## src/rtl/asm_mem_stream_dma_pkg.sv

```systemverilog
// rtl/asm_mem_stream_dma_pkg.sv - shared types and default widths for the memory stream DMA
// Purpose: FSM state type and default parameter values used by the DMA top.
// Ports: none (package).
package asm_mem_stream_dma_pkg;

  localparam int DEF_DATAWIDTH  = 128;
  localparam int DEF_ADDRWIDTH  = 14;
  localparam int DEF_FIFO_DEPTH = 4;

  typedef enum logic [1:0] {
    ST_IDLE  = 2'd0,
    ST_RD    = 2'd1,
    ST_WR    = 2'd2,
    ST_DRAIN = 2'd3
  } dma_state_t;

endpackage

```

## src/rtl/asm_sync_fifo.sv

```systemverilog
// rtl/asm_sync_fifo.sv - synchronous FIFO with occupancy count
// Purpose: buffers read-return words between the memory port and the read stream.
// Ports:
//   clk, rst_n   clock, async active-low reset (pointers and count only)
//   push, wdata  write side
//   pop, rdata   read side, rdata is the current head
//   count, empty occupancy
module asm_sync_fifo #(
  parameter int WIDTH = 128,
  parameter int DEPTH = 4
) (
  input  logic                     clk,
  input  logic                     rst_n,
  input  logic                     push,
  input  logic [WIDTH-1:0]         wdata,
  input  logic                     pop,
  output logic [WIDTH-1:0]         rdata,
  output logic [$clog2(DEPTH):0]   count,
  output logic                     empty
);
  localparam int PW = $clog2(DEPTH);
  localparam int CW = PW + 1;

  logic [WIDTH-1:0] mem [DEPTH];
  logic [PW-1:0]    wptr;
  logic [PW-1:0]    rptr;

  always_ff @(posedge clk or negedge rst_n) begin
    if (!rst_n) begin
      wptr  <= '0;
      rptr  <= '0;
      count <= '0;
    end else begin
      if (push) wptr <= wptr + PW'(1);
      if (pop)  rptr <= rptr + PW'(1);
      count <= count + CW'(push) - CW'(pop);
    end
  end

  // Storage needs no reset: nothing is read before it has been written.
  always_ff @(posedge clk) begin
    if (push) mem[wptr] <= wdata;
  end

  assign rdata = mem[rptr];
  assign empty = (count == '0);

endmodule

```

## src/rtl/asm_mem_stream_dma.sv

```systemverilog
// rtl/asm_mem_stream_dma.sv - burst DMA between the memory mux in2 port and valid/ready streams
// Purpose: turns {dir, base, len} commands into sequential word accesses. Reads flow
//   memory -> return FIFO -> rd stream; writes flow wr stream -> memory.
// Ports:
//   clk_i, reset_n_i                   clock, async active-low reset
//   cmd_start_i/write/addr/len         burst command, start sampled only while idle
//   busy_o, done_o                     burst status, one-cycle completion pulse
//   rd_valid_o/rd_data_o/rd_ready_i    read stream out
//   wr_valid_i/wr_data_i/wr_ready_o    write stream in
//   mem_en/wben/addr/wdata/rdata/stall memory mux in2 port
module asm_mem_stream_dma
  import asm_mem_stream_dma_pkg::*;
#(
  parameter int MEM_DATAWIDTH = DEF_DATAWIDTH,
  parameter int MEM_ADDRWIDTH = DEF_ADDRWIDTH,
  parameter int MEM_BSELWIDTH = MEM_DATAWIDTH / 8,
  parameter int LEN_WIDTH     = MEM_ADDRWIDTH + 1,
  parameter int FIFO_DEPTH    = DEF_FIFO_DEPTH
) (
  input  logic                     clk_i,
  input  logic                     reset_n_i,
  input  logic                     cmd_start_i,
  input  logic                     cmd_write_i,
  input  logic [MEM_ADDRWIDTH-1:0] cmd_addr_i,
  input  logic [LEN_WIDTH-1:0]     cmd_len_i,
  output logic                     busy_o,
  output logic                     done_o,
  output logic                     rd_valid_o,
  output logic [MEM_DATAWIDTH-1:0] rd_data_o,
  input  logic                     rd_ready_i,
  input  logic                     wr_valid_i,
  input  logic [MEM_DATAWIDTH-1:0] wr_data_i,
  output logic                     wr_ready_o,
  output logic                     mem_en_o,
  output logic [MEM_BSELWIDTH-1:0] mem_wben_o,
  output logic [MEM_ADDRWIDTH-1:0] mem_addr_o,
  output logic [MEM_DATAWIDTH-1:0] mem_wdata_o,
  input  logic [MEM_DATAWIDTH-1:0] mem_rdata_i,
  input  logic                     mem_stall_i
);
  localparam int CW = $clog2(FIFO_DEPTH) + 1;

  dma_state_t               state;
  dma_state_t               state_nxt;
  logic [MEM_ADDRWIDTH-1:0] addr;
  logic [LEN_WIDTH-1:0]     remaining;
  logic                     inflight;
  logic                     done_q;
  logic [CW-1:0]            fifo_count;
  logic [MEM_DATAWIDTH-1:0] fifo_head;
  logic                     fifo_empty;
  logic                     start_ok;
  logic                     accept;
  logic                     credit_ok;
  logic                     last_word;
  logic                     rd_pop;
  logic                     last_pop;

  // done_q covers the completion cycle of writes and zero-length bursts, where
  // the FSM is already back in IDLE but the burst still counts as busy.
  assign busy_o    = (state != ST_IDLE) | done_q;
  assign start_ok  = cmd_start_i & ~busy_o;
  // Words already requested but not yet popped must leave room in the FIFO,
  // so a read is only issued while FIFO_DEPTH - count - inflight > 0.
  assign credit_ok = ({1'b0, fifo_count} + (CW+1)'(inflight)) < (CW+1)'(FIFO_DEPTH);
  assign last_word = (remaining == LEN_WIDTH'(1));
  assign accept    = mem_en_o & ~mem_stall_i;

  assign rd_valid_o = ~fifo_empty;
  assign rd_data_o  = fifo_empty ? '0 : fifo_head;
  assign rd_pop     = rd_valid_o & rd_ready_i;
  assign last_pop   = (state == ST_DRAIN) & ~inflight & (fifo_count == CW'(1)) & rd_pop;
  assign done_o     = done_q | last_pop;
  assign mem_addr_o = addr;

  always_comb begin
    state_nxt   = state;
    mem_en_o    = 1'b0;
    mem_wben_o  = '0;
    mem_wdata_o = '0;
    wr_ready_o  = 1'b0;
    case (state)
      ST_IDLE: begin
        if (start_ok && (cmd_len_i != '0)) state_nxt = cmd_write_i ? ST_WR : ST_RD;
      end
      ST_RD: begin
        mem_en_o = (remaining != '0) & credit_ok;
        if (mem_en_o && !mem_stall_i && last_word) state_nxt = ST_DRAIN;
      end
      ST_WR: begin
        mem_en_o    = wr_valid_i;
        mem_wben_o  = '1;
        mem_wdata_o = wr_data_i;
        wr_ready_o  = wr_valid_i & ~mem_stall_i;
        if (wr_valid_i && !mem_stall_i && last_word) state_nxt = ST_IDLE;
      end
      ST_DRAIN: begin
        if (last_pop) state_nxt = ST_IDLE;
      end
      default: state_nxt = ST_IDLE;
    endcase
  end

  always_ff @(posedge clk_i or negedge reset_n_i) begin
    if (!reset_n_i) begin
      state     <= ST_IDLE;
      addr      <= '0;
      remaining <= '0;
      inflight  <= 1'b0;
      done_q    <= 1'b0;
    end else begin
      state    <= state_nxt;
      inflight <= (state == ST_RD) & accept;
      done_q   <= (start_ok & (cmd_len_i == '0)) | ((state == ST_WR) & accept & last_word);
      if (start_ok) begin
        addr      <= cmd_addr_i;
        remaining <= cmd_len_i;
      end else if (accept) begin
        addr      <= addr + MEM_ADDRWIDTH'(1);
        remaining <= remaining - LEN_WIDTH'(1);
      end
    end
  end

  // Read data arrives one cycle after acceptance, exactly when inflight is set.
  asm_sync_fifo #(
    .WIDTH (MEM_DATAWIDTH),
    .DEPTH (FIFO_DEPTH)
  ) u_fifo (
    .clk   (clk_i),
    .rst_n (reset_n_i),
    .push  (inflight),
    .wdata (mem_rdata_i),
    .pop   (rd_pop),
    .rdata (fifo_head),
    .count (fifo_count),
    .empty (fifo_empty)
  );

endmodule
```

## config.mk

```make
export PLATFORM = ihp-sg13g2
export DESIGN_NAME = asm_mem_stream_dma
export DESIGN_NICKNAME = d
export VERILOG_FILES = /design/src/rtl/asm_mem_stream_dma_pkg.sv /design/src/rtl/asm_sync_fifo.sv /design/src/rtl/asm_mem_stream_dma.sv
export SDC_FILE = /design/constraint.sdc
export NUM_CORES = 1
export LEC_CHECK = 0
export ABC_CLOCK_PERIOD_IN_PS = 1300
export BUFFER_PORTS_ARGS = -buffer_cell sg13g2_buf_4
export CORE_ASPECT_RATIO = 1.75
export CORE_MARGIN = 24
export CORE_UTILIZATION = 30
export DETAILED_ROUTE_END_ITERATION = 8
export PLACE_DENSITY = 0.54
export SLEW_MARGIN = 10
export SYNTH_ARGS = -nofsm -noshare
export SYNTH_HDL_FRONTEND = slang
export SYNTH_SLANG_ARGS = --single-unit
```

## constraint.sdc

```tcl
create_clock -name clk_i -period 1.3 [get_ports clk_i]
set_input_delay 0.065 -clock clk_i [delete_from_list [all_inputs] [get_ports clk_i]]
set_output_delay 0.065 -clock clk_i [all_outputs]
set_load 0.03 [all_outputs]
```

After elaboration in Yosys (flattened, before gate mapping)
Memory sizes are Yosys's and may differ from the RTL's.
Cells that the tools add are included.
{ "totals": {"romBits": 0, "ram_bits": 512, "latch_bits": 0, "input_bits": 292, "reg_bits": 40, "out_inout_bits": 291, "mem_count": 1} }
{ "classes": {"shift": 0, "muxes": 17, "mul": 0, "n_eq_ne": 9, "n_bitwise": 19, "div": 0, "order_cmp": 1, "add_sub_neg": 7, "n_reduce_logical": 14} }
{ "memory_table": {"columns": ["memory", "words", "word_bits", "rd", "rd_clocked_by_memory_dff", "wr", "line", "source"], "rows": [
  ["u_fifo.mem", 4, 128, 1, 0, 1, "asm_sync_fifo.sv:24", "logic [WIDTH-1:0] mem [DEPTH];"]
]} }
{ "ops": {"columns": ["cell", "count"], "rows": [
  ["128-bit 2-to-1 mux", 2],
  ["15-bit 2-to-1 mux", 2],
  ["15-bit nonzero test", 2],
  ["14-bit 2-to-1 mux", 2],
  ["16-bit 2-to-1 mux", 1],
  ["15-bit by 1-bit equality test with 1-bit output (second input constant)", 1],
  ["15-bit logical NOT", 1],
  ["15-bit by 1-bit subtractor with 15-bit output (second input constant)", 1],
  ["14-bit by 1-bit adder with 14-bit output (second input constant)", 1],
  ["1-bit AND", 12],
  ["2-bit 2-to-1 mux", 5],
  ["2-bit != test (second input constant)", 4],
  ["2-bit one-hot mux with 4 select lines", 1],
  ["1-bit logical AND", 5],
  ["2-bit by 1-bit adder with 2-bit output (second input constant)", 2],
  ["3-bit by 1-bit adder with 4-bit output", 1],
  ["2-bit equality test (second input constant)", 2],
  ["4-bit by 3-bit < comparator with 1-bit output (second input constant)", 1],
  ["1-bit NOT", 4],
  ["4-bit AND reduction", 1],
  ["2-bit nonzero test", 2],
  ["3-bit by 1-bit adder with 3-bit output", 1],
  ["3-bit by 1-bit equality test with 1-bit output (second input constant)", 1],
  ["3-bit logical NOT", 1],
  ["other kinds (7)", 11]
]} }

Depth between registers and ports, before layout
Gate-level depths: netlist of the first run.
{ "depth": {"ltp_word": 8, "ltp_mapped": 11} }

Cells and area by module
From an unflattened synthesis of the first run, not the netlist that was laid out.
{ "hier_totals": {"hier_cells": 1809, "hier_area_um2": 48930.6} }
{ "by_module_without_submodules": {"columns": ["module", "area_each_um2", "cells_per_inst", "instances"], "rows": [
  ["asm_sync_fifo", 42716.4, 1278, 1],
  ["asm_mem_stream_dma", 6214.2, 531, 1]
]} }

Worst setup path after synthesis of the first run
No wires, ideal clock.
{ "synth_timing": {"kind": "reg-to-reg", "start": "reg addr[2], in the netlist mem_addr_o[2]", "end": "reg addr[9], in the netlist mem_addr_o[9]", "arrival_time_ps": 1174, "setup_ps": 130, "slack_ps": -3, "path_buffers": 3, "synth_period_minus_slack_ps": 1303, "stages_incl_launch_ff": 10, "required_time_ps": 1170, "cell_sequence": "dfrbpq_1 -> buf_2 -> and4_1 -> buf_1 -> and3_1 -> buf_1 -> nand3_1 -> a21oi_1 -> xnor2_1 -> a21oi_1"} }
{ "synth_between": {"elab_chain_cells": 3} }
{ "synth_rtl": {"columns": ["item", "line", "source"], "rows": [
  ["start: declaration", "asm_mem_stream_dma.sv:45", "logic [MEM_ADDRWIDTH-1:0] addr;"],
  ["start signal: assignment", "asm_mem_stream_dma.sv:116", "addr <= cmd_addr_i;"],
  ["start signal: assignment", "asm_mem_stream_dma.sv:119", "addr <= addr + MEM_ADDRWIDTH'(1);"],
  ["14-bit by 1-bit adder with 14-bit output", "asm_mem_stream_dma.sv:119", null],
  ["14-bit 2-to-1 mux", "asm_mem_stream_dma.sv:118", "end else if (accept) begin"],
  ["14-bit 2-to-1 mux", "asm_mem_stream_dma.sv:115", "if (start_ok) begin"]
]} }
Every way passes these cells. The select of a mux whose other input is x is not followed.
A chain may end at the register's enable or synchronous reset.

Final worst setup path of the first run
{ "layout_timing": {"start": "reg u_fifo.rptr[0]", "end": "out rd_data_o[124]"} }
{ "layout_between": {"elab_chain_cells": 2} }
{ "layout_rtl": {"columns": ["item", "line", "source"], "rows": [
  ["start: declaration", "asm_sync_fifo.sv:26", "logic [PW-1:0] rptr;"],
  ["start signal: assignment", "asm_sync_fifo.sv:35", "if (pop) rptr <= rptr + PW'(1);"],
  ["memory read 4 x 128 bit", null, null],
  ["128-bit 2-to-1 mux", "asm_mem_stream_dma.sv:70", "assign rd_data_o = fifo_empty ? '0 : fifo_head;"],
  ["end: declaration", "asm_mem_stream_dma.sv:29", "output logic [MEM_DATAWIDTH-1:0] rd_data_o,"]
]} }
Every way passes these cells.

==> tab_implementation.tex, run 1 <==
\begin{tabular}{lr}
\hline
Metric & Value \\
\hline
\multicolumn{2}{l}{\textbf{Run status}} \\
Result of the run & complete, but fails checks \\
Violated checks & fanout limit, setup timing \\
\multicolumn{2}{l}{\textbf{Worst hold path}} \\
Hold path start & wr\_valid\_i \\
Instance count along the most critical hold path & 6 \\
Worst hold path class & input port to flop \\
Hold EP & done\_q \\
\multicolumn{2}{l}{\textbf{Global route}} \\
Vias in the first global route & 20880 \\
Largest net degree at the start of global routing & 17 \\
Sum of overflow across all layers after global routing & 0 \\
Overall global routing resource usage & 7.85\% \\
Antenna violations before repair & 2 \\
Global-route wire length before repair & 175000 um \\
\multicolumn{2}{l}{\textbf{Yosys}} \\
Most common cell in the netlist & dfrbpq\_1 \\
Post-Syn Area per Cell & 25.6 sq um \\
Library cells used by synthesis & 40 \\
Netlist area before placement & 0.0472 sq mm \\
Leading register cell type out of synthesis & dfrbpq\_1 \\
Synth Register Bits & 552 \\
Top cell type by total area after synthesis & dfrbpq\_1 \\
Synth Warn \# & 1 \\
Dominant cells by area after synthesis & dfrbpq\_1 (57\%), mux2\_1 (20\%), mux4\_1 (10\%), and2\_1 (5.0\%), buf\_1 (1.7\%) \\
Ranking of synthesized cells by instance count & dfrbpq\_1 (552), mux2\_1 (514), and2\_1 (261), mux4\_1 (128), buf\_1 (109) \\
Instance count of the mapped netlist & approximately 1800 \\
Synth top area share & 57.3\% \\
Part of the Yosys area used for sequential elements & 57.3\% \\
\multicolumn{2}{l}{\textbf{Floorplan}} \\
Die Y-Extent & $\sim$570 um \\
Top Ports & 583 \\
Core ar. & 0.156 sq mm \\
Die X-Extent & 348 um \\
Die ar. & between 0.15 and 0.2 sq mm \\
Tap cells & 0 \\
Initial standard-cell utilization of the core & 30.2\% \\
Number of placement rows & $\sim$140 \\
\multicolumn{2}{l}{\textbf{Setup path}} \\
Worst reg2reg endpoint & remaining[14] \\
Critical Path Start Type & flop \\
Reg2Reg Launch Point & remaining[11] \\
Critical path peak fanout & 6 \\
Slack of the worst reg-to-reg path & -0.06 ns \\
Endpoint arrival time on the critical path & 1.36 ns \\
Critical path required time & 1.24 ns \\
CP Capture Type & primary output \\
Logic depth of the worst register-to-register path & 8 \\
Timing startpoint of the critical path & u\_fifo.rptr[0] \\
Setup Crit Path Kind & flop to primary output \\
\multicolumn{2}{l}{\textbf{Clocking}} \\
Clock slew seen by the registers of the worst setup and hold paths & 0.03 ns \\
Clock root cell & buf\_16 \\
CTS tree & done \\
Clk Latency, worst-skew pair & 0.35 ns \\
Largest buffer count on any clock path & 3 \\
Number of buffers created by CTS & 86 \\
Sink count of the clock tree & 552 \\
H-tree depth & 4 \\
\multicolumn{2}{l}{\textbf{Pwr}} \\
Lkg Pwr & about 6 uW \\
Part of the total power dissipated in sequential elements & 41.6\% \\
Internal & between 60000 and 70000 uW \\
Pwr per Cell Area & 1210 mW/mm\^{}2 \\
Share of power burned in combinational logic & 40.3\% \\
Switching pwr & 22700 uW \\
Sw Share & 25.3\% \\
Clock Power Share & 18.1\% \\
VDD IR-drop max & 25400 uV \\
\multicolumn{2}{l}{\textbf{Routing}} \\
Final antenna-violating net count & 0 \\
Length of routed Metal4 wiring & approximately 660 um \\
Starting DRT DRC Count & 656 \\
Number of vias per cell & around 5.5 \\
DR DRC count & 0 \\
Vias & 18630 \\
Metal2 Routed Length & 63400 um \\
Pre-Repair DR Iteration Count & 4 \\
Length of routed Metal3 wiring & 58800 um \\
Detail-routed net length per standard cell & roughly 36 um \\
Detailed Route WL & 123000 um \\
\multicolumn{2}{l}{\textbf{STA}} \\
Actual slew at the worst max-slew pin & 0.315 ns \\
Final setup violation count & 208 \\
Max-fanout violation count & 1 \\
Worst Clk Skew & 0.00925 ns \\
Final Cycle Share & 110\% \\
Final hold violations & 0 \\
Post-layout minimum cycle time & between 1 and 1.5 ns \\
RSZ-0062 raised after global routing & true \\
PnR worst setup slack & -0.128 ns \\
Final slew viol count & 0 \\
Normalized max-slew margin & 87.4\% \\
Upper clock frequency limit & 0.700 GHz \\
\multicolumn{2}{l}{\textbf{Placed design}} \\
Cells after DPL & $\sim$3000 \\
HPWL reported at the end of detailed placement & 93400 um \\
PortBufs & 582 \\
Area after detailed placement & 0.0610 sq mm \\
Routability-driven placement congestion ratio & 0.667 \\
\multicolumn{2}{l}{\textbf{Job}} \\
Number of max-cap violations & 0 \\
\multicolumn{2}{l}{\textbf{Layout}} \\
Layout Nets & between 3000 and 4000 \\
Share of final-layout standard cells stronger than drive strength 1 & 30.2\% \\
Final std cells w/o fill & 3388 \\
Synth-to-layout area growth & 56.4\% \\
Final standard cell area without fillers & around 0.074 sq mm \\
Diode insertion count for antenna repair & 0 \\
\hline
\end{tabular}
## layout make-up
type | instances | area [sq um]
Inverter | 21 | 145
Sequential cell | 552 | 27100
Fill cell | 8405 | 82400
Multi-Input combinational cell | 1101 | 18800
Timing Repair Buffer | 1105 | 19700
Clock buffer | 97 | 4400
Tie cell | 512 | 3720
## stage by stage
stage                     worst slack (ns)  TNS (ns)  hold slack [ns]  util (%)  total power (uW)
after detailed placement           0.00549         0            0.229      39.0             69000
final                               -0.128     -8.95            0.145      47.2             89600
after global routing                -0.296    -55.25           0.0803      47.2             93500
after floorplan                    0.00874         0            0.161         -             56300
after global placement             0.00700         0            0.230      39.0             68500
after CTS                           -0.226    -32.34          0.00102      46.0             88900
## flip-flops by register name, summed over array words and instances, names as in the netlist
| signal | flops |
|---|---|
| inflight | 1 |
| u_fifo.mem | 512 |
| mem_addr_o | 14 |
| u_fifo.rptr | 2 |
| u_fifo.wptr | 2 |
| remaining | 15 |
| u_fifo.count | 3 |
| done_q | 1 |
| state | 2 |
## cell families (layout without fill, tap and decap cells)
| kind of cell | Yosys count | count (layout) | synth area share (%) |
|---|---|---|---|
| multiplexers | 642 | 642 | 30.1 |
| flip-flops | 552 | 552 | 57.3 |
| AND/OR/NAND/NOR | 371 | 371 | 7.15 |
| buffers and inverters | 192 | 1223 | 3.41 |
| AO/OA/AOI/OAI | 71 | 71 | 1.54 |
| XOR/XNOR | 17 | 17 | 0.523 |
| other | 1 | 512 | 0.0154 |
## metal layers
metal	GRT usage, %	share of wire [%]
Metal3	13.5	48
Metal5	0	0.023
Metal4	0	0.53
Metal2	18.3	52
## worst max-delay path: stages, from the launching register on
cell	delay, ns
dfrbpq_2	0.23
buf_16	0.11
buf_1	0.09
buf_8	0.08
buf_8	0.07
mux4_1	0.25
and2_1	0.09
buf_4	0.09
## layout by cell type (no fill, tap or decap), types with 24 or more instances in the layout
master and instances:
and2_1 199, buf_8 256, buf_1 123, nor2_1 25, mux2_1 514, o21ai_1 24
dfrbpq_1 544, and2_2 62, tiehi 512, buf_2 72, mux4_1 128, buf_4 416
buf_16 174, dlygate4sd3_1 161
## power by group through the flow
stage          registers, uW  clock network, uW  logic (uW)
2_1_floorplan          36300                  0       20100
3_3_place_gp           37200                  0       31400
6_report               37200              16300       36100
5_1_grt                37900              17100       38400
3_5_place_dp           37500                  0       31500
4_1_cts                37300              16500       35100
## what timing repair did
action | in CTS | in global routing
pin swaps | 127 | 101
gates resized for setup | 368 | 217
setup buffers | 62 | 53
endpoints found under the hold margin | 555 | 0
setup endpoints to repair | 291 | 491
hold buffers | 161 | 0
## worst max-delay path by stage
stage	to	slack, ns	cells past startpoint
2_1_floorplan	mem_addr_o[12]	0.009	11
3_5_place_dp	u_fifo.mem[2][80]	0.005	6
5_1_grt	rd_data_o[35]	-0.30	6
6_report	rd_data_o[124]	-0.13	7
4_1_cts	rd_data_o[35]	-0.23	6
3_3_place_gp	u_fifo.mem[3][78]	0.007	6
Power figures use the tool's default switching activity.
==> run 2: changes to the inputs <==
--- a/config.mk
+++ b/config.mk
@@ -5,6 +5,7 @@
 export SDC_FILE = /design/constraint.sdc
 export NUM_CORES = 1
 export LEC_CHECK = 0
+export ABC_AREA = 1
 export ABC_CLOCK_PERIOD_IN_PS = 1300
 export BUFFER_PORTS_ARGS = -buffer_cell sg13g2_buf_4
 export CORE_ASPECT_RATIO = 1.75
==> tab_implementation.tex, run 2 <==
\begin{tabular}{lr}
\hline
Metric & Value \\
\hline
\multicolumn{2}{l}{\textbf{Run status}} \\
Result of the run & complete, but fails checks \\
Violated checks & fanout limit, setup timing \\
\multicolumn{2}{l}{\textbf{Floorplan}} \\
Die ar. & 0.207 sq mm \\
Die X-Extent & approximately 350 um \\
Number of placement rows & 141 \\
Core ar. & 0.163 sq mm \\
Tap cells & 0 \\
Top Ports & 583 \\
Die Y-Extent & approximately 600 um \\
Initial standard-cell utilization of the core & 30.2\% \\
\multicolumn{2}{l}{\textbf{Clocking}} \\
Number of buffers created by CTS & 86 \\
H-tree depth & 4 \\
Clk Latency, worst-skew pair & 0.38 ns \\
Sink count of the clock tree & 552 \\
Largest buffer count on any clock path & 3 \\
Clock slew seen by the registers of the worst setup and hold paths & 0.02 ns \\
Clock root cell & buf\_16 \\
CTS tree & done \\
\multicolumn{2}{l}{\textbf{Yosys}} \\
Xor and xnor area share after synthesis & 0.353\% \\
Simple-gate portion of the synthesized area & 19.9\% \\
Post-Syn Area per Cell & 15.1 sq um \\
Netlist area before placement & 0.0494 sq mm \\
Instance count of the mapped netlist & 3279 \\
Dominant cells by area after synthesis & dfrbpq\_1 (55\%), o21ai\_1 (12\%), nand2\_1 (8.2\%), a21oi\_1 (5.2\%), nand2b\_1 (4.8\%) \\
Most common cell in the netlist & o21ai\_1 \\
Library cells used by synthesis & 30 \\
Synth Register Bits & 552 \\
Synth top area share & 54.7\% \\
Dominant combinational cell family by area after synthesis & simple AND/OR/NAND/NOR gates \\
Part of the Yosys area used for sequential elements & 54.7\% \\
Multiplexer share of the synthesized area & 0\% \\
Top cell type by total area after synthesis & dfrbpq\_1 \\
Synth Warn \# & 1 \\
Ranking of synthesized cells by instance count & o21ai\_1 (661), nand2\_1 (557), dfrbpq\_1 (552), inv\_1 (295), a21oi\_1 (282) \\
Compound-cell area share of the yosys netlist & 17.5\% \\
Leading register cell type out of synthesis & dfrbpq\_1 \\
\multicolumn{2}{l}{\textbf{Setup path}} \\
Critical Path Start Type & flop \\
Critical path required time & 1.50 ns \\
Critical path peak fanout & 7 \\
CP Capture Type & flop \\
Endpoint arrival time on the critical path & about 1.7 ns \\
Setup Crit Path Kind & flop to flop \\
\multicolumn{2}{l}{\textbf{STA}} \\
Worst hold margin & 0.150 ns \\
RSZ-0062 raised after global routing & true \\
Max-fanout violation count & 1 \\
Post-layout minimum cycle time & 1.50 ns \\
Final slew viol count & 0 \\
Upper clock frequency limit & 0.667 GHz \\
PnR worst setup slack & -0.199 ns \\
Final Cycle Share & 115\% \\
Normalized max-slew margin & 89.5\% \\
Actual slew at the worst max-slew pin & 0.263 ns \\
Final setup violation count & 215 \\
Setup TNS after final layout & -11.36 ns \\
Final hold violations & 0 \\
Worst Clk Skew & 0.0522 ns \\
\multicolumn{2}{l}{\textbf{Layout}} \\
Largest register FFs & 512 \\
Final standard cell area without fillers & between 0.08 and 0.09 sq mm \\
Layout Nets & 5279 \\
Most common library cell in the layout ignoring fill and taps & o21ai\_1 \\
Reg with most FFs & u\_fifo.mem \\
Synth-to-layout area growth & 68.0\% \\
Fillers & 9043 \\
Area taken by multi-input logic gates & 0.0205 sq mm \\
Register cell area after layout & 0.0271 sq mm \\
Share of final-layout standard cells stronger than drive strength 1 & 28.9\% \\
Commonest cells after routing, fill and taps aside & o21ai\_1 (661), nand2\_1 (546), dfrbpq\_1 (541) \\
\multicolumn{2}{l}{\textbf{Global route}} \\
Overall global routing resource usage & 8.79\% \\
Global-route wire length before repair & roughly 210000 um \\
Vias in the first global route & roughly 28000 \\
Largest net degree at the start of global routing & 17 \\
Antenna violations before repair & 5 \\
Sum of overflow across all layers after global routing & 0 \\
\multicolumn{2}{l}{\textbf{Pwr}} \\
Overall power of the completed layout & 94800 uW \\
Pwr per Cell Area & approximately 1100 mW/mm\^{}2 \\
Lkg Pwr & between 5 and 6 uW \\
VDD IR-drop max & between 40000 and 50000 uV \\
\multicolumn{2}{l}{\textbf{Routing}} \\
Detail-routed net length per standard cell & 29.2 um \\
DR DRC count & 0 \\
Starting DRT DRC Count & around 1200 \\
Detailed Route WL & 146000 um \\
Length of routed Metal4 wiring & 4200 um \\
Vias & $\sim$27000 \\
Pre-Repair DR Iteration Count & 4 \\
Length of routed Metal3 wiring & 62800 um \\
Number of vias per cell & 5.38 \\
Final antenna-violating net count & 0 \\
Metal2 Routed Length & 78800 um \\
\multicolumn{2}{l}{\textbf{Placed design}} \\
Worst Setup Slack post-DPL & -0.153 ns \\
Area after detailed placement & 0.0644 sq mm \\
Routability-driven placement congestion ratio & approximately 0.68 \\
HPWL reported at the end of detailed placement & 110000 um \\
PortBufs & roughly 580 \\
\multicolumn{2}{l}{\textbf{Worst hold path}} \\
Worst hold path class & input port to flop \\
\multicolumn{2}{l}{\textbf{Job}} \\
Number of max-cap violations & 0 \\
\hline
\end{tabular}
-- run 2: changes by cell type after synthesis, sizes merged, moves of 11 or more --
cell | previous run | this run
o21ai | 24 | 661
buf | 171 | 271
a21oi | 29 | 284
nand3 | 9 | 143
inv | 21 | 295
a221oi | 11 | 0
nand2 | 22 | 568
nand2b | 5 | 262
mux4 | 128 | 0
mux2 | 514 | 0
nor2b | 5 | 132
and2 | 261 | 1
nor2 | 28 | 51
-- run 2: cells by family after synthesis --
group | Yosys count
other | 1
DFF | 552
xor gates and xnor gates | 12
buffers and inverters | 566
AOI/OAI and AO/OA | 952
and+or+nand+nor | 1196
-- run 2: routing by layer --
metal,global-route usage [%],share of wire (%)
Metal2,21.8,54
Metal3,13.8,43
Metal4,0.388,2.9
Metal5,0,0.042
-- run 2: layout make-up --
class | instances | share of cell area (%)
Antenna cell | 1 | 0.00656
Multi-Input combinational cell | 2160 | 24.7
Clock buffer | 97 | 5.30
Timing Repair Buffer | 1380 | 31.0
Inverter | 295 | 1.96
Tie cell | 512 | 4.48
Sequential cell | 552 | 32.6
-- run 2: path summary, 6_finish.rpt --
check / cells after the start / start / end / slack (ns)
max reg2reg: 12 / remaining[5] / mem_addr_o[0] / -0.20
min reg2reg: 2 / u_fifo.mem[0][25] / u_fifo.mem[0][25] / 0.28
max: 12 / remaining[5] / mem_addr_o[0] / -0.20
min: 5 / cmd_start_i / done_q / 0.15
min in group asynchronous: 2 / reset_n_i / mem_addr_o[8] / 0.32
max in group asynchronous: 3 / reset_n_i / u_fifo.rptr[0] / 0.64
-- run 2: stage by stage --
stage	std cells	util, %
floorplan	3790	-
global placement	4606	39.4
detailed placement	4606	39.4
CTS	4974	49.3
global route	4997	50.8
finish	4997	50.8
-- run 2: repair_timing --
action | 4_1_cts | 5_1_grt
setup buffers | 112 | 62
pin swaps | 199 | 141
resized for setup | 971 | 338
hold buffers | 162 | 0
endpoints found under the setup margin | 299 | 313
gates cloned | 0 | 0
hold endpoints to repair | 547 | 0
-- run 2: critical path, stage by stage (launching register included) --
cell and delay, ns:
dfrbpq_2 0.19, nor2_2 0.09, nand2_2 0.06, nor2_2 0.07, nand4_1 0.17, buf_2 0.13
nand3_1 0.06, a21oi_2 0.08, buf_8 0.09, buf_1 0.16, buf_8 0.12, a22oi_1 0.07
o21ai_1 0.07
-- run 2: where the power goes --
group          internal [uW]  total (uW)  switching (uW)
Clock                  10800       16300            5510
Combinational          25800       46600           20800
Sequential             29900       31900            1980
Total                  66600       94800           28300
==> run 3: changes to the inputs <==
--- a/config.mk
+++ b/config.mk
@@ -13,6 +13,7 @@
 export CORE_UTILIZATION = 30
 export DETAILED_ROUTE_END_ITERATION = 8
 export PLACE_DENSITY = 0.54
+export REMOVE_ABC_BUFFERS = 1
 export SLEW_MARGIN = 10
 export SYNTH_ARGS = -nofsm -noshare
 export SYNTH_HDL_FRONTEND = slang
==> tab_implementation.tex, run 3 (synthesis gave the netlist of run 2 again) <==
\begin{tabular}{lr}
\hline
Metric & Value \\
\hline
\multicolumn{2}{l}{\textbf{Worst hold path}} \\
Worst hold path class & input port to flop \\
Hold EP & mem\_addr\_o[7] \\
Instance count along the most critical hold path & 5 \\
Hold path start & cmd\_start\_i \\
\multicolumn{2}{l}{\textbf{Pwr}} \\
Lkg Pwr & around 6.0 uW \\
Overall power of the completed layout & 93700 uW \\
Share of power burned in combinational logic & 48.6\% \\
Clock Power Share & between 10\% and 20\% \\
Part of the total power dissipated in sequential elements & 34.0\% \\
Switching pwr & roughly 28000 uW \\
VDD IR-drop max & 28200 uV \\
Internal & 65800 uW \\
Pwr per Cell Area & about 1100 mW/mm\^{}2 \\
Sw Share & 29.8\% \\
\multicolumn{2}{l}{\textbf{Routing}} \\
DR DRC count & 0 \\
Length of routed Metal3 wiring & 61800 um \\
Pre-Repair DR Iteration Count & 5 \\
Highest metal layer used by the detailed router & Metal5 \\
Length of routed Metal4 wiring & 7150 um \\
Detail-routed net length per standard cell & 29.4 um \\
Metal2 Routed Length & 76800 um \\
Starting DRT DRC Count & 1135 \\
Vias & 26476 \\
Final antenna-violating net count & 0 \\
Detailed Route WL & 146000 um \\
Number of vias per cell & 5.34 \\
\multicolumn{2}{l}{\textbf{Global route}} \\
Global-route wire length before repair & 209000 um \\
Overall global routing resource usage & $\sim$8.8\% \\
Antenna violations before repair & 0 \\
Vias in the first global route & around 27000 \\
Largest net degree at the start of global routing & 17 \\
Sum of overflow across all layers after global routing & 0 \\
\multicolumn{2}{l}{\textbf{Floorplan}} \\
Initial standard-cell utilization of the core & 30.2\% \\
Die Y-Extent & 585 um \\
Number of placement rows & 141 \\
Die X-Extent & 355 um \\
Tap cells & 0 \\
Die ar. & 0.207 sq mm \\
Top Ports & 583 \\
Core ar. & 0.163 sq mm \\
\multicolumn{2}{l}{\textbf{Clocking}} \\
Clk Latency, worst-skew pair & about 0.37 ns \\
Sink count of the clock tree & around 550 \\
Clock slew seen by the registers of the worst setup and hold paths & 0.03 ns \\
CTS tree & done \\
Number of buffers created by CTS & 86 \\
Largest buffer count on any clock path & 3 \\
H-tree depth & 4 \\
Clock root cell & buf\_16 \\
\multicolumn{2}{l}{\textbf{Layout}} \\
Diode insertion count for antenna repair & 0 \\
Most common library cell in the layout ignoring fill and taps & o21ai\_1 \\
Layout Nets & 5243 \\
Largest register FFs & 512 \\
Share of final-layout standard cells stronger than drive strength 1 & 29.5\% \\
Commonest cells after routing, fill and taps aside & o21ai\_1 (661), nand2\_1 (542), dfrbpq\_1 (542) \\
Reg with most FFs & u\_fifo.mem \\
Post-layout util & 50.4\% \\
Synth-to-layout area growth & 66.9\% \\
\multicolumn{2}{l}{\textbf{Job}} \\
Number of max-cap violations & 0 \\
\multicolumn{2}{l}{\textbf{Setup path}} \\
Reg2Reg Launch Point & remaining[13] \\
Endpoint arrival time on the critical path & 1.67 ns \\
CP peak stage delay & roughly 0.17 ns \\
Count of buffering cells on the critical path with inverters included & 4 \\
CP Capture Type & flop \\
Setup Crit Path Kind & flop to flop \\
Timing startpoint of the critical path & remaining[13] \\
CP max-delay cell & dfrbpq\_1 \\
Cell family contributing the most delay on the critical path & simple AND/OR/NAND/NOR gates \\
Slack of the worst reg-to-reg path & -0.14 ns \\
Logic depth of the worst register-to-register path & 13 \\
Critical path required time & 1.53 ns \\
Worst reg2reg endpoint & remaining[5] \\
Critical Path Start Type & flop \\
Critical path peak fanout & 8 \\
Critical path, cell by cell & nand2b\_2 > nor2\_1 > nand4\_1 > buf\_2 > nand3\_1 > buf\_1 > nand2\_2 > buf\_1 > nand2b\_2 > nand2\_2 > buf\_8 > nor2\_2 > nor3\_2 \\
\multicolumn{2}{l}{\textbf{STA}} \\
Final setup violation count & approximately 190 \\
PnR worst setup slack & -0.144 ns \\
Max-fanout violation count & 1 \\
Normalized max-slew margin & 88.8\% \\
Actual slew at the worst max-slew pin & 0.282 ns \\
Final hold violations & 0 \\
Final slew viol count & 0 \\
Upper clock frequency limit & approximately 0.7 GHz \\
RSZ-0062 raised after global routing & true \\
Setup TNS after final layout & -11.27 ns \\
Worst Clk Skew & 0.0323 ns \\
Post-layout minimum cycle time & 1.44 ns \\
Final Cycle Share & 111\% \\
\multicolumn{2}{l}{\textbf{Placed design}} \\
Routability-driven placement congestion ratio & 0.701 \\
HPWL reported at the end of detailed placement & 111000 um \\
PortBufs & 582 \\
\multicolumn{2}{l}{\textbf{Run status}} \\
Result of the run & complete, but fails checks \\
Violated checks & fanout limit, setup timing \\
\hline
\end{tabular}
run 3: cell count changes in the layout (fill, tap and decap cells not counted), moves of 3 or more:
cell,change
buf_1,-47
buf_16,-8
buf_2,+15
buf_4,+14
buf_8,-11
inv_1,-3
inv_2,+4
nand2_1,-4
nand2_2,+4
run 3: how the worst max path moves through the flow:
stage | end | slack [ns] | cells after the start
global route | wr_ready_o | -0.33 | 11
floorplan | rd_data_o[0] | -5.11 | 3
global placement | state[1] | -0.09 | 10
CTS | wr_ready_o | -0.26 | 11
detailed placement | rd_data_o[72] | -0.1 | 8
finish | remaining[5] | -0.14 | 13
run 3: metal layers:
layer | global-route usage, % | vias up
Metal1 | - | 13955
Metal2 | 21.2 | 12083
Metal3 | 13.7 | 434
Metal4 | 1.22 | 4
Metal5 | 0 | -
run 3: layout make-up:
type	count	area [sq um]
Inverter	295	1630
Timing Repair Buffer	1344	25100
Sequential cell	552	27100
Clock buffer	97	4400
Fill cell	9147	81000
Tie cell	512	3720
Multi-Input combinational cell	2160	20500
run 3: repair_timing:
action / CTS / global route
pin swaps: 146 / 153
resized for setup: 935 / 325
gates cloned: 0 / 0
endpoints found under the hold margin: 549 / 0
setup endpoints to repair: 299 / 380
setup buffers: 73 / 74
hold buffers: 163 / 0
run 3: power groups by stage:
stage | combinational (uW) | sequential (uW) | clock [uW]
CTS | 40500 | 31900 | 16600
global placement | 28600 | 31900 | 0
detailed placement | 28800 | 32000 | 0
global route | 48300 | 32300 | 17300
finish | 45500 | 31900 | 16300
floorplan | 14300 | 34100 | 0
run 3: per-stage QoR:
stage | hold WS, ns | setup slack (ns) | cells | cell area (sq um)
CTS | 0.0255 | -0.255 | 4912 | 79200
floorplan | 0.162 | -5.11 | 3519 | 51000
global placement | 0.260 | -0.0850 | 4580 | 64200
detailed placement | 0.264 | -0.0952 | 4581 | 64200
finish | 0.143 | -0.144 | 4960 | 82400
global route | 0.0750 | -0.330 | 4960 | 82400
run 3: worst reg2reg max path, stage by stage (launching register included):
cell,delay (ns)
dfrbpq_1,0.17
nand2b_2,0.13
nor2_1,0.08
nand4_1,0.12
buf_2,0.11
nand3_1,0.06
buf_1,0.09
nand2_2,0.05
buf_1,0.08
nand2b_2,0.07
nand2_2,0.12
buf_8,0.12
nor2_2,0.07
nor3_2,0.05
